File: config.mk
export PLATFORM = asap7
export DESIGN_NAME = ex_mem_stage
export DESIGN_NICKNAME = d
export VERILOG_FILES = /design/src/rtl/ex_mem_stage.sv
export SDC_FILE = /design/constraint.sdc
export NUM_CORES = 1
export LEC_CHECK = 0
export ABC_AREA = 1
export BUFFER_PORTS_ARGS = -buffer_cell BUFx4_ASAP7_75t_R
export CAP_MARGIN = 10
export CORE_ASPECT_RATIO = 1.1
export CORE_UTILIZATION = 45
export CORNER = TC
export DETAILED_ROUTE_END_ITERATION = 6
export PLACE_DENSITY = 0.85
export SETUP_SLACK_MARGIN = 2.0
export SLEW_MARGIN = 25
export SYNTH_ARGS = -nofsm -noshare
export SYNTH_HDL_FRONTEND = slang
export SYNTH_SLANG_ARGS = --single-unit
File: constraint.sdc
# times in ps, capacitances in fF
create_clock -name clk -period 160 [get_ports clk]
set_input_delay 8 -clock clk [delete_from_list [all_inputs] [get_ports clk]]
set_output_delay 8 -clock clk [all_outputs]
set_load 5 [all_outputs]
File: src/rtl/ex_mem_stage.sv
// ex_mem_stage: EX/MEM pipeline register for the RV32 pipeline.
//   Captures the ALU result and pass-through fields from EX. It holds when en
//   is low and clears to a bubble on flush. It also drives a registered
//   forwarding source and a load-pending flag for the hazard unit.
// Ports:
//   clk, rst          clock, synchronous active-high reset
//   en, flush         capture enable (0 = stall), synchronous bubble insert
//   *_in              EX-stage fields (valid, ALU result, store data, PC+4,
//                     rd, Wbsel, MemRw, RegWen, Rsel, Wsel)
//   *_out             registered copies; MemRw_out/RegWen_out gated by valid
//   fwd_valid/regd/data  forwardable result held in this stage
//   load_pending      valid load to a nonzero rd is in this stage
module ex_mem_stage #(
  parameter int unsigned datawidth = 32,
  parameter int unsigned regindex  = 5
) (
  input  logic                 clk,
  input  logic                 rst,
  input  logic                 en,
  input  logic                 flush,
  input  logic                 valid_in,
  input  logic [datawidth-1:0] aluresult_in,
  input  logic [datawidth-1:0] storedata_in,
  input  logic [datawidth-1:0] pc4_in,
  input  logic [regindex-1:0]  regd_in,
  input  logic [1:0]           Wbsel_in,
  input  logic                 MemRw_in,
  input  logic                 RegWen_in,
  input  logic [2:0]           Rsel_in,
  input  logic [1:0]           Wsel_in,
  output logic                 valid_out,
  output logic [datawidth-1:0] aluresult_out,
  output logic [datawidth-1:0] storedata_out,
  output logic [datawidth-1:0] pc4_out,
  output logic [regindex-1:0]  regd_out,
  output logic [1:0]           Wbsel_out,
  output logic                 MemRw_out,
  output logic                 RegWen_out,
  output logic [2:0]           Rsel_out,
  output logic [1:0]           Wsel_out,
  output logic                 fwd_valid,
  output logic [regindex-1:0]  fwd_regd,
  output logic [datawidth-1:0] fwd_data,
  output logic                 load_pending
);

  localparam logic [1:0] WB_MEM = 2'b00;
  localparam logic [1:0] WB_ALU = 2'b01;
  localparam logic [1:0] WB_PC4 = 2'b10;

  logic                 valid_q,     valid_d;
  logic [datawidth-1:0] aluresult_q, aluresult_d;
  logic [datawidth-1:0] storedata_q, storedata_d;
  logic [datawidth-1:0] pc4_q,       pc4_d;
  logic [regindex-1:0]  regd_q,      regd_d;
  logic [1:0]           Wbsel_q,     Wbsel_d;
  logic                 MemRw_q,     MemRw_d;
  logic                 RegWen_q,    RegWen_d;
  logic [2:0]           Rsel_q,      Rsel_d;
  logic [1:0]           Wsel_q,      Wsel_d;

  // flush beats stall; rst is applied in the sequential block above both.
  always_comb begin
    valid_d     = valid_q;
    aluresult_d = aluresult_q;
    storedata_d = storedata_q;
    pc4_d       = pc4_q;
    regd_d      = regd_q;
    Wbsel_d     = Wbsel_q;
    MemRw_d     = MemRw_q;
    RegWen_d    = RegWen_q;
    Rsel_d      = Rsel_q;
    Wsel_d      = Wsel_q;
    if (flush) begin
      valid_d     = 1'b0;
      aluresult_d = '0;
      storedata_d = '0;
      pc4_d       = '0;
      regd_d      = '0;
      Wbsel_d     = '0;
      MemRw_d     = 1'b0;
      RegWen_d    = 1'b0;
      Rsel_d      = '0;
      Wsel_d      = '0;
    end else if (en) begin
      valid_d     = valid_in;
      aluresult_d = aluresult_in;
      storedata_d = storedata_in;
      pc4_d       = pc4_in;
      regd_d      = regd_in;
      Wbsel_d     = Wbsel_in;
      // An invalid slot must never carry a store or register write.
      MemRw_d     = MemRw_in & valid_in;
      RegWen_d    = RegWen_in & valid_in;
      Rsel_d      = Rsel_in;
      Wsel_d      = Wsel_in;
    end
  end

  always_ff @(posedge clk) begin
    if (rst) begin
      valid_q     <= 1'b0;
      aluresult_q <= '0;
      storedata_q <= '0;
      pc4_q       <= '0;
      regd_q      <= '0;
      Wbsel_q     <= '0;
      MemRw_q     <= 1'b0;
      RegWen_q    <= 1'b0;
      Rsel_q      <= '0;
      Wsel_q      <= '0;
    end else begin
      valid_q     <= valid_d;
      aluresult_q <= aluresult_d;
      storedata_q <= storedata_d;
      pc4_q       <= pc4_d;
      regd_q      <= regd_d;
      Wbsel_q     <= Wbsel_d;
      MemRw_q     <= MemRw_d;
      RegWen_q    <= RegWen_d;
      Rsel_q      <= Rsel_d;
      Wsel_q      <= Wsel_d;
    end
  end

  logic writes_rd;

  always_comb begin
    writes_rd = valid_q & RegWen_q & (regd_q != '0);

    valid_out     = valid_q;
    aluresult_out = aluresult_q;
    storedata_out = storedata_q;
    pc4_out       = pc4_q;
    regd_out      = regd_q;
    Wbsel_out     = Wbsel_q;
    MemRw_out     = MemRw_q & valid_q;
    RegWen_out    = RegWen_q & valid_q;
    Rsel_out      = Rsel_q;
    Wsel_out      = Wsel_q;

    // Wbsel = 11 selects no source: it neither forwards nor flags a load.
    fwd_regd     = regd_q;
    fwd_valid    = writes_rd & ((Wbsel_q == WB_ALU) | (Wbsel_q == WB_PC4));
    load_pending = writes_rd & (Wbsel_q == WB_MEM);
    fwd_data     = '0;
    if (Wbsel_q == WB_ALU)      fwd_data = aluresult_q;
    else if (Wbsel_q == WB_PC4) fwd_data = pc4_q;
  end

endmodule

# Word-level counts from Yosys, hierarchy flattened
# Cells that the tools add are included.
[totals] out_inout_bits=150 wordCells=25 register_bits=111 inputBits=115
[op_classes] muxes=2 eq_ne=2 n_reduce_logical=3 bitwise=8
[ops] op="32-bit 2-to-1 mux" count=2
[ops] op="1-bit AND" count=7
[ops] op="5-bit nonzero test" count=1
[ops] op="2-bit by 1-bit equality test with 1-bit output, second input constant" count=1
[ops] op="2-bit equality test, second input constant" count=1
[ops] op="2-bit zero test" count=1
[ops] op="2-bit OR reduction" count=1
[ops] op="1-bit bitwise OR" count=1

# Logic depth before layout (Yosys ltp)
# Gate-level depths: netlist of the first run.
[logic_depth] depth_word=3 ltp_mapped=6 depth_no_buf=4

# Worst setup path before layout of the first run
# OpenSTA, ideal clock, no wires.
[synth_path] path_type="register -> output" startpoint="register Wbsel_q[0] (netlist: Wbsel_out[0])" endpoint="output fwd_data[0]" t_required_ps=152.0 slack_ps=-44.7 path_buffers=1 arrival_time_ps=196.7 stages_incl_launch_ff=5 path_cell_list="DFFHQNx1 > INVx2 > NOR2x1 > BUFx2 > AO22x1"
[synth_between] elab_chain_len=3 word_cells_on_any_way=4 classes_between="2 x eq/ne; 2 x mux"
[synth_rtl] item="start: declaration" line_no="56" text="logic [1:0] Wbsel_q, Wbsel_d;"
[synth_rtl] item="start signal: assignment" line_no="118" text="Wbsel_q <= Wbsel_d;"
[synth_rtl] item="2-bit equality test" line_no="148" text="else if (Wbsel_q == WB_PC4) fwd_data = pc4_q;"
[synth_rtl] item="32-bit 2-to-1 mux" line_no="148"
[synth_rtl] item="32-bit 2-to-1 mux *" line_no="147" text="if (Wbsel_q == WB_ALU) fwd_data = aluresult_q;"
[synth_rtl] item="end: declaration" line_no="43" text="output logic [datawidth-1:0] fwd_data,"
# Mark *: on every way between the ends. The rest lies on a longest branch, timed or not.

# Final worst setup path of the first run
[layout_path] startpoint="register Wbsel_q[0] (netlist: Wbsel_out[0])" endpoint="output fwd_data[9]"
# The elaborated chain is that of the path after synthesis.

==> impl_metrics.ini, run 1 <==
[sta]
rsz0062_at_grt = true
worst_pin_slew_ps = 51.2
fin_ws_ps = -116
fin_crit_ps = 276
max_freq_mhz = 3630
hold_ws_ps = 0.836
report.final.slew_viol_count = 0
slew-limit-headroom_pct = 84.0
finalSetupViolations = 151
min_period_over_period_pct = 172
fin_worst_skew_ps = 0
hold_viol = 0

[clocking]
htree_levels = 3
path_clk_slew_ps = 32
clock_sinks = 111
clk_path_buf_depth = 2
root_buffer = BUFx4
clock_latency_ps = 67
tritoncts = built
numCtsBuffers = 9

[layout]
final_cell_mix = 328 x BUFx2, 181 x BUFx6f, 152 x BUFx3, 123 x BUFx4, 111 x DFFHQNx1
ff_latch_area_um2 = 32.4
layout_commonest_cell = BUFx2
nFillCells = 435
stdcell_area_um2 = 155
area_delta_synth_final_pct = 99.6
nNetsFinal = 1392
post_layout_nonfiller_instances = 1382
antenna_cells = 0
multi_input_area_um2 = 36.1
drive_gt1_share_pct = 71.5

[critical_path]
rrSetupSlack_ps = -0.4
rr_endpoint = Wbsel_out[1]
path_max_fanout = 10
rr_worst_depth = 4
critical_path.startpoint_type = flip-flop
reg2reg_from = Wbsel_out[1]
critical_path_class = reg2out
endpoint_kind = primary output
crit_required_ps = 152
cp-startpoint = Wbsel_out[0]
worstPathArrival_ps = 268

[place]
dp_hpwl_um = 1560
port_buffers = 264
placed_area_um2 = 108
dp.cells = 898
gp_congestion = 0.604

[detailed_routing]
vias_per_cell = 6.39
drt-m2-wl_um = 987
top_layer = M7
ant_nets = 0
wl_per_cell_um = 2.55
wl_m3_um = 1970
wl_m4_um = 327
route.detailed.drc = 0
via_count = 8835
postRouteWirelength_um = 3530
first_pass_iters = 4
drt-initial-drc-count = 152

[logic_synthesis]
synth_seq_cells = 111
netlist_instances = 537
syn-num-nets = 652
ys_warn_count = 1
syn_area_um2 = 77.6
avgSynthCellArea_um2 = 0.145
synth_cell_types = 20
yosysSeqAreaShare_pct = 41.7

[hold_path]
holdPathEnd = storedata_out[11]
hp-class = in2reg
hold_start = storedata_in[11]
hold_depth = 5

[global_routing]
grt_pass1_wl_um = 4210
grt_overflow = 0
grt_pass1_vias = 7887
grt_max_degree = 26
grt_use_total_pct = 14.8

[power_and_ir_drop]
p_leak_nw = 178
vdd_ir_drop_max_mv = 6.29
pwr_density_cell_mw_per_mm2 = 13600

[die]
fp.coreArea_um2 = 168
die_height_um = 15.8
die-area_um2 = 229
ios = 265
rows = 50
dieWidth_um = 14.5
initial_core_util_pct = 46.1

[flow_run]
drv_cap = 0

[run_status]
violations = negative setup slack
status = finished, violations left
synthesized netlist by cell type (all sizes together):
cell type	number	area share (%)
OAI21	1	0.15
BUF	46	6.5
AOI211	108	24
NOR2	119	14
AND2	1	0.11
AO22	32	5.4
NAND2	2	0.23
INV	111	6.5
DFFHQN	111	42
OA21	3	0.39
NAND3	1	0.21
AND3	2	0.23
sequential cells by signal, summed over array words and instances (netlist names):
| register | count |
|---|---|
| MemRw_q | 1 |
| pc4_out | 32 |
| Wsel_out | 2 |
| valid_out | 1 |
| Wbsel_out | 2 |
| RegWen_q | 1 |
| storedata_out | 32 |
| Rsel_out | 3 |
| fwd_regd | 5 |
| aluresult_out | 32 |
stage by stage:
stage               setup WS [ps]  power [mW]  utilization (%)  setup TNS (ps)
detailed placement          -41.4        1.32             64.3           -1243
global placement            -39.0        1.32             64.3           -1194
global route                 -124        2.14             92.0           -7388
floorplan                   -35.8        1.15                -           -1135
finish                       -116        2.11             92.0           -6378
CTS                          -108        1.99             83.9           -5619
area by class of cell:
class | count | area share, %
Timing Repair Buffer | 775 | 48.6
Multi-Input combinational cell | 269 | 23.3
Sequential cell | 111 | 20.9
Inverter | 111 | 3.92
Tap cell | 100 | 1.88
Clock buffer | 13 | 1.28
Clock inverter | 3 | 0.141
how the worst max path moves through the flow:
stage                     cells after the start  slack (ps)      endpoint
after global routing                          6        -124  fwd_data[17]
final                                         6        -116   fwd_data[9]
after detailed placement                      6         -41     fwd_valid
after global placement                        6         -39     fwd_valid
after floorplan                               4         -36   fwd_data[0]
after CTS                                     5        -108  fwd_data[31]
cell families after synthesis:
logic type	count (synthesis)	share of synthesized area, %
buffers and inverters	157	13.0
AOI/OAI and AO/OA	144	30.3
and+or+nand+nor	125	15.0
DFF	111	41.7
layer usage:
layer | vias up | GRT usage (%)
M4 | 216 | 4.80
M3 | 754 | 34.5
M2 | 4631 | 25.5
M1 | 3224 | -
M5 | 4 | 6.56
M7 | - | 0
M6 | 6 | 0
where the power goes:
group          total (mW)  internal [mW]  switching [mW]
Combinational       0.687          0.372           0.315
Sequential          0.882          0.853          0.0286
Clock               0.542          0.251           0.290
Total                2.11           1.48           0.634
timing repair:
action | CTS | global route
endpoints found under the setup margin | 150 | 151
hold buffers | 203 | 124
setup buffers | 94 | 44
resized for setup | 357 | 34
endpoints found under the hold margin | 111 | 43
cloned | 3 | 1
pin swaps | 3 | 9
worst max-delay path: stages, from the launching register on:
cell      delay (ps)
DFFHQNx1          61
BUFx3             27
INVx3             10
NOR2x2            18
BUFx6f            27
AO22x2            31
BUFx6f            20
No activity file was read; power rests on OpenSTA's default activity.
==> inputs of run 2 (changes only) <==
--- a/config.mk
+++ b/config.mk
@@ -9,10 +9,10 @@
 export BUFFER_PORTS_ARGS = -buffer_cell BUFx4_ASAP7_75t_R
 export CAP_MARGIN = 10
 export CORE_ASPECT_RATIO = 1.1
-export CORE_UTILIZATION = 45
+export CORE_UTILIZATION = 53
 export CORNER = TC
 export DETAILED_ROUTE_END_ITERATION = 6
-export PLACE_DENSITY = 0.85
+export PLACE_DENSITY = 0.93
 export SETUP_SLACK_MARGIN = 2.0
 export SLEW_MARGIN = 25
 export SYNTH_ARGS = -nofsm -noshare
==> constraint.sdc (replaced) <==
# times in ps, capacitances in fF
create_clock -name clk -period 352 [get_ports clk]
set_input_delay 17.6 -clock clk [delete_from_list [all_inputs] [get_ports clk]]
set_output_delay 17.6 -clock clk [all_outputs]
set_load 10 [all_outputs]
==> run 2 against run 1 <==
- the flow now finishes without violations
- wire length down 29%
- critical path depth is 1 lower
- clock skew did not move
- largest cell class unchanged
==> impl_metrics.ini, run 2 (synthesis gave the netlist of run 1 again) <==
[run_status]
status = finished, final reports clean

[place]
dp_hpwl_um = 1470
dp_worst_setup_slack_ps = 95.3
port_buffers = 264
gp_congestion = 0.601

[sta]
slew-limit-headroom_pct = 34.4
fin_ws_ps = 14.9
finalSetupViolations = 0
hold_viol = 0
worst_pin_slew_ps = 210
max_freq_mhz = 2970
fin_worst_skew_ps = 0
rsz0062_at_grt = false
min_period_over_period_pct = 95.8
report.final.slew_viol_count = 0
fin_tns_setup_ps = 0
fin_crit_ps = 337

[layout]
nNetsFinal = 1123
layout_commonest_cell = BUFx4
nFillCells = 425
multi_input_area_um2 = 35.2
antenna_cells = 0
drive_gt1_share_pct = 53.4
ff_latch_area_um2 = 32.4
area_delta_synth_final_pct = 57.3
final_cell_mix = 273 x BUFx4, 228 x BUFx2, 111 x DFFHQNx1, 108 x NOR2x1, 108 x AOI211x1

[clocking]
path_clk_slew_ps = 30
htree_levels = 3
clk_path_buf_depth = 2
cts_resized = 0
tritoncts = built
root_buffer = BUFx4
clock_sinks = 111
numCtsBuffers = 9
clock_latency_ps = 65

[flow_run]
drv_cap = 0

[critical_path]
crit_path_cell_trace = INVx2 > NOR2x1 > BUFx3 > AO22x1 > BUFx4
cpPeakStageDelay_ps = 70
rrSetupSlack_ps = 214
path_max_fanout = 22
rr_worst_depth = 3
endpoint = fwd_data[20]
reg2reg_from = valid_out
cp-startpoint = Wbsel_out[0]
crit_required_ps = 334
critical_path_class = reg2out
cp_slowest_cell = DFFHQNx1
rr_endpoint = valid_out
worstPathArrival_ps = 320
endpoint_kind = primary output
critical_path.startpoint_type = flip-flop

[global_routing]
grt_pass1_vias = 6812
grt_pass1_wl_um = 3410
grt_overflow = 0
grt_max_degree = 86
grt_use_total_pct = 13.7

[detailed_routing]
ant_nets = 0
drt-initial-drc-count = 97
wl_per_cell_um = 2.27
route.detailed.drc = 0
wl_m4_um = 254
postRouteWirelength_um = 2500
drt-m2-wl_um = 748
vias_per_cell = 6.40
via_count = 7071
wl_m3_um = 1320
first_pass_iters = 3

[hold_path]
hp-class = in2reg

[die]
fp.coreArea_um2 = 143
dieWidth_um = 13.5
die-area_um2 = 199
die_height_um = 14.7
initial_core_util_pct = 54.3
rows = 46
ios = 265

[power_and_ir_drop]
p_leak_nw = 110
pwr_density_cell_mw_per_mm2 = 7010
vdd_ir_drop_max_mv = 2.75
==> run 2: changes by cell type in the layout (fill, tap and decap cells not counted), moves of 32 or more <==
cell	before	now
BUFx6f	181	5
BUFx4	123	273
BUFx3	152	10
BUFx2	328	228
INVx1	40	107
INVx2	63	2
AO22x1	0	32
AO22x2	32	0
==> run 2: stage by stage <==
step	util, %	hold slack, ps	area (µm²)	cells	power (mW)
after floorplan	-	22.0	77.6	537	0.554
after global placement	72.5	49.2	104	859	0.623
after detailed placement	72.5	49.2	104	859	0.625
after CTS	82.7	-24.1	118	1051	0.838
after global routing	85.5	5.31	122	1105	0.873
final	85.5	9.25	122	1105	0.855
==> run 2: where the power goes <==
group / total [mW] / leakage (nW) / switching (mW) / internal, mW
combinational: 0.258 / 83.3 / 0.147 / 0.110
sequential: 0.401 / 24.8 / 0.0128 / 0.388
clock: 0.197 / 1.94 / 0.120 / 0.0766
==> run 2: area by class of cell <==
type | count | share of cell area, %
inverter | 111 | 4.11
tap | 92 | 2.20
sequential | 111 | 26.5
timing repair buffer | 506 | 37.0
multi-input combinational | 269 | 28.8
clock buffer | 14 | 1.23
clock inverter | 2 | 0.119
==> run 2: routing by layer <==
layer	GRT usage (%)	share of wire, %
M5	6.58	7.2
M3	29.8	53
M4	4.35	10
M2	25.8	30
M6	0	0
M7	0	0
==> run 2: worst max-delay path: cells and delay by family (launching register included) <==
family	cells	cell delay, ps
compound gates	1	39
simple gates	1	35
flops	1	70
buf+inv	3	100
==> run 2: worst min path at each step <==
stage,slack [ps],from,cells after the start,end
floorplan,22,storedata_in[10],2,storedata_out[10]
global placement,49,storedata_in[11],3,storedata_out[11]
detailed placement,49,storedata_in[9],3,storedata_out[9]
CTS,-24,aluresult_in[8],3,aluresult_out[8]
global route,5,aluresult_in[10],5,aluresult_out[10]
finish,9,regd_in[4],5,fwd_regd[4]
==> run 2: timing repair <==
item	4_1_cts	5_1_grt
setup buffers	0	4
hold buffers	176	50
setup endpoints to repair	0	2
endpoints found under the hold margin	111	23
==> inputs of run 3 (changes only) <==
==> constraint.sdc (replaced) <==
# times in ps, capacitances in fF
create_clock -name clk -period 390 [get_ports clk]
set_input_delay 19.5 -clock clk [delete_from_list [all_inputs] [get_ports clk]]
set_output_delay 19.5 -clock clk [all_outputs]
set_load 10 [all_outputs]
==> run 3 against run 2 <==
- clock-buffer cell count fell by 3
- combinational power down 11%
- power down 11%
- critical path type unchanged
- largest power group unchanged
- highest routed layer unchanged
==> impl_metrics.ini, run 3 (synthesis gave the netlist of run 1 again) <==
[run_status]
status = finished, final reports clean

[layout]
layout_commonest_cell = BUFx4
ff_latch_area_um2 = 32.4
final_util_pct = 84.7
multi_input_area_um2 = 35.2
area_delta_synth_final_pct = 55.9
drive_gt1_share_pct = 52.9
post_layout_nonfiller_instances = 1095
nNetsFinal = 1113
final_cell_mix = 273 x BUFx4, 226 x BUFx2, 111 x DFFHQNx1, 108 x NOR2x1, 108 x AOI211x1
nFillCells = 480
antenna_cells = 0

[power_and_ir_drop]
p_clk_share_pct = 22.1
pwr_density_cell_mw_per_mm2 = 6280
p_sw_share_pct = 33.8
p_int_mw = 0.503
seqPwrFrac_pct = 47.6
combPwrFrac_pct = 30.3
vdd_ir_drop_max_mv = 3.02
p_switching_mw = 0.257
total_power_mw = 0.760
p_leak_nw = 108

[critical_path]
crit_required_ps = 371
endpoint_kind = primary output
path_max_fanout = 33
critical_path.startpoint_type = flip-flop
critical_path_class = reg2out
worstPathArrival_ps = 352
rr_worst_depth = 3

[flow_run]
drv_cap = 0

[clocking]
path_clk_slew_ps = 32
htree_levels = 3
numCtsBuffers = 9
clock_sinks = 111
clk_path_buf_depth = 2
cts_resized = 0
clock_latency_ps = 66
tritoncts = built
postCtsSetupBuffers = 0
root_buffer = BUFx4

[place]
dp.cells = 854
gp_congestion = 0.588
dp_worst_setup_slack_ps = 110
port_buffers = 264
dp_hpwl_um = 1390

[detailed_routing]
wl_m4_um = 240
postRouteWirelength_um = 2450
ant_nets = 0
vias_per_cell = 6.36
wl_per_cell_um = 2.24
top_layer = M5
via_count = 6960
drt-initial-drc-count = 125
first_pass_iters = 4
wl_m3_um = 1280
route.detailed.drc = 0
drt-m2-wl_um = 780

[hold_path]
hold_depth = 5
hp-class = in2reg

[die]
ios = 265
die_height_um = 14.7
rows = 46
die-area_um2 = 199
fp.coreArea_um2 = 143
dieWidth_um = 13.5
initial_core_util_pct = 54.3

[sta]
min_period_over_period_pct = 95.4
fin_worst_skew_ps = 0
max_freq_mhz = 2690
worst_pin_slew_ps = 211
finalSetupViolations = 0
rsz0062_at_grt = false
hold_viol = 0
slew-limit-headroom_pct = 34.0
fin_tns_setup_ps = 0
fin_ws_ps = 18.0
fin_crit_ps = 372
report.final.slew_viol_count = 0

[global_routing]
grt_use_total_pct = 13.4
grt_pass1_vias = 6721
grt_overflow = 0
grt_pass1_wl_um = 3390
grt_max_degree = 92
-- run 3: area by class of cell --
type / count / area share (%)
timing repair buffer: 496 / 36.6
inverter: 111 / 4.14
multi-input combinational: 269 / 29.1
tap: 92 / 2.22
sequential: 111 / 26.7
clock buffer: 11 / 0.915
clock inverter: 5 / 0.325
-- run 3: stage by stage --
stage          instance area (µm²)  hold WS [ps]
2_1_floorplan                 77.6          23.9
3_3_place_gp                   103          50.6
3_5_place_dp                   103          51.0
4_1_cts                        117         -23.1
5_1_grt                        121          7.20
6_report                       121          10.2
-- run 3: worst paths after layout --
kind	from	slack, ps	endpoint
min reg2reg	aluresult_out[7]	59	aluresult_out[7]
min	aluresult_in[10]	10	aluresult_out[10]
max reg2reg	valid_out	251	valid_out
max	Wbsel_out[1]	18	fwd_valid
-- run 3: worst max-delay path: stages (launching register included) --
cell      delay (ps)
DFFHQNx1          75
INVx2             15
NOR2x1            95
NOR2x1            42
NOR2x1            18
BUFx4             36
-- run 3: power groups by stage --
| stage | logic (mW) | registers, mW | clock network (mW) |
|---|---|---|---|
| detailed placement | 0.187 | 0.375 | 0 |
| CTS | 0.217 | 0.361 | 0.165 |
| global placement | 0.186 | 0.375 | 0 |
| finish | 0.230 | 0.362 | 0.168 |
| floorplan | 0.126 | 0.374 | 0 |
| global route | 0.236 | 0.362 | 0.177 |
-- run 3: what timing repair did --
action                                  in CTS  in global routing
hold buffers                               176                 49
endpoints found under the setup margin       0                  0
hold endpoints to repair                   111                 23
-- run 3: routing by layer --
| layer | track usage [%] | vias to the layer above |
|---|---|---|
| M1 | - | 2666 |
| M2 | 26.2 | 3595 |
| M3 | 28.7 | 538 |
| M4 | 4.72 | 161 |
| M5 | 5.80 | 0 |
| M6 | 0 | 0 |
| M7 | 0 | - |
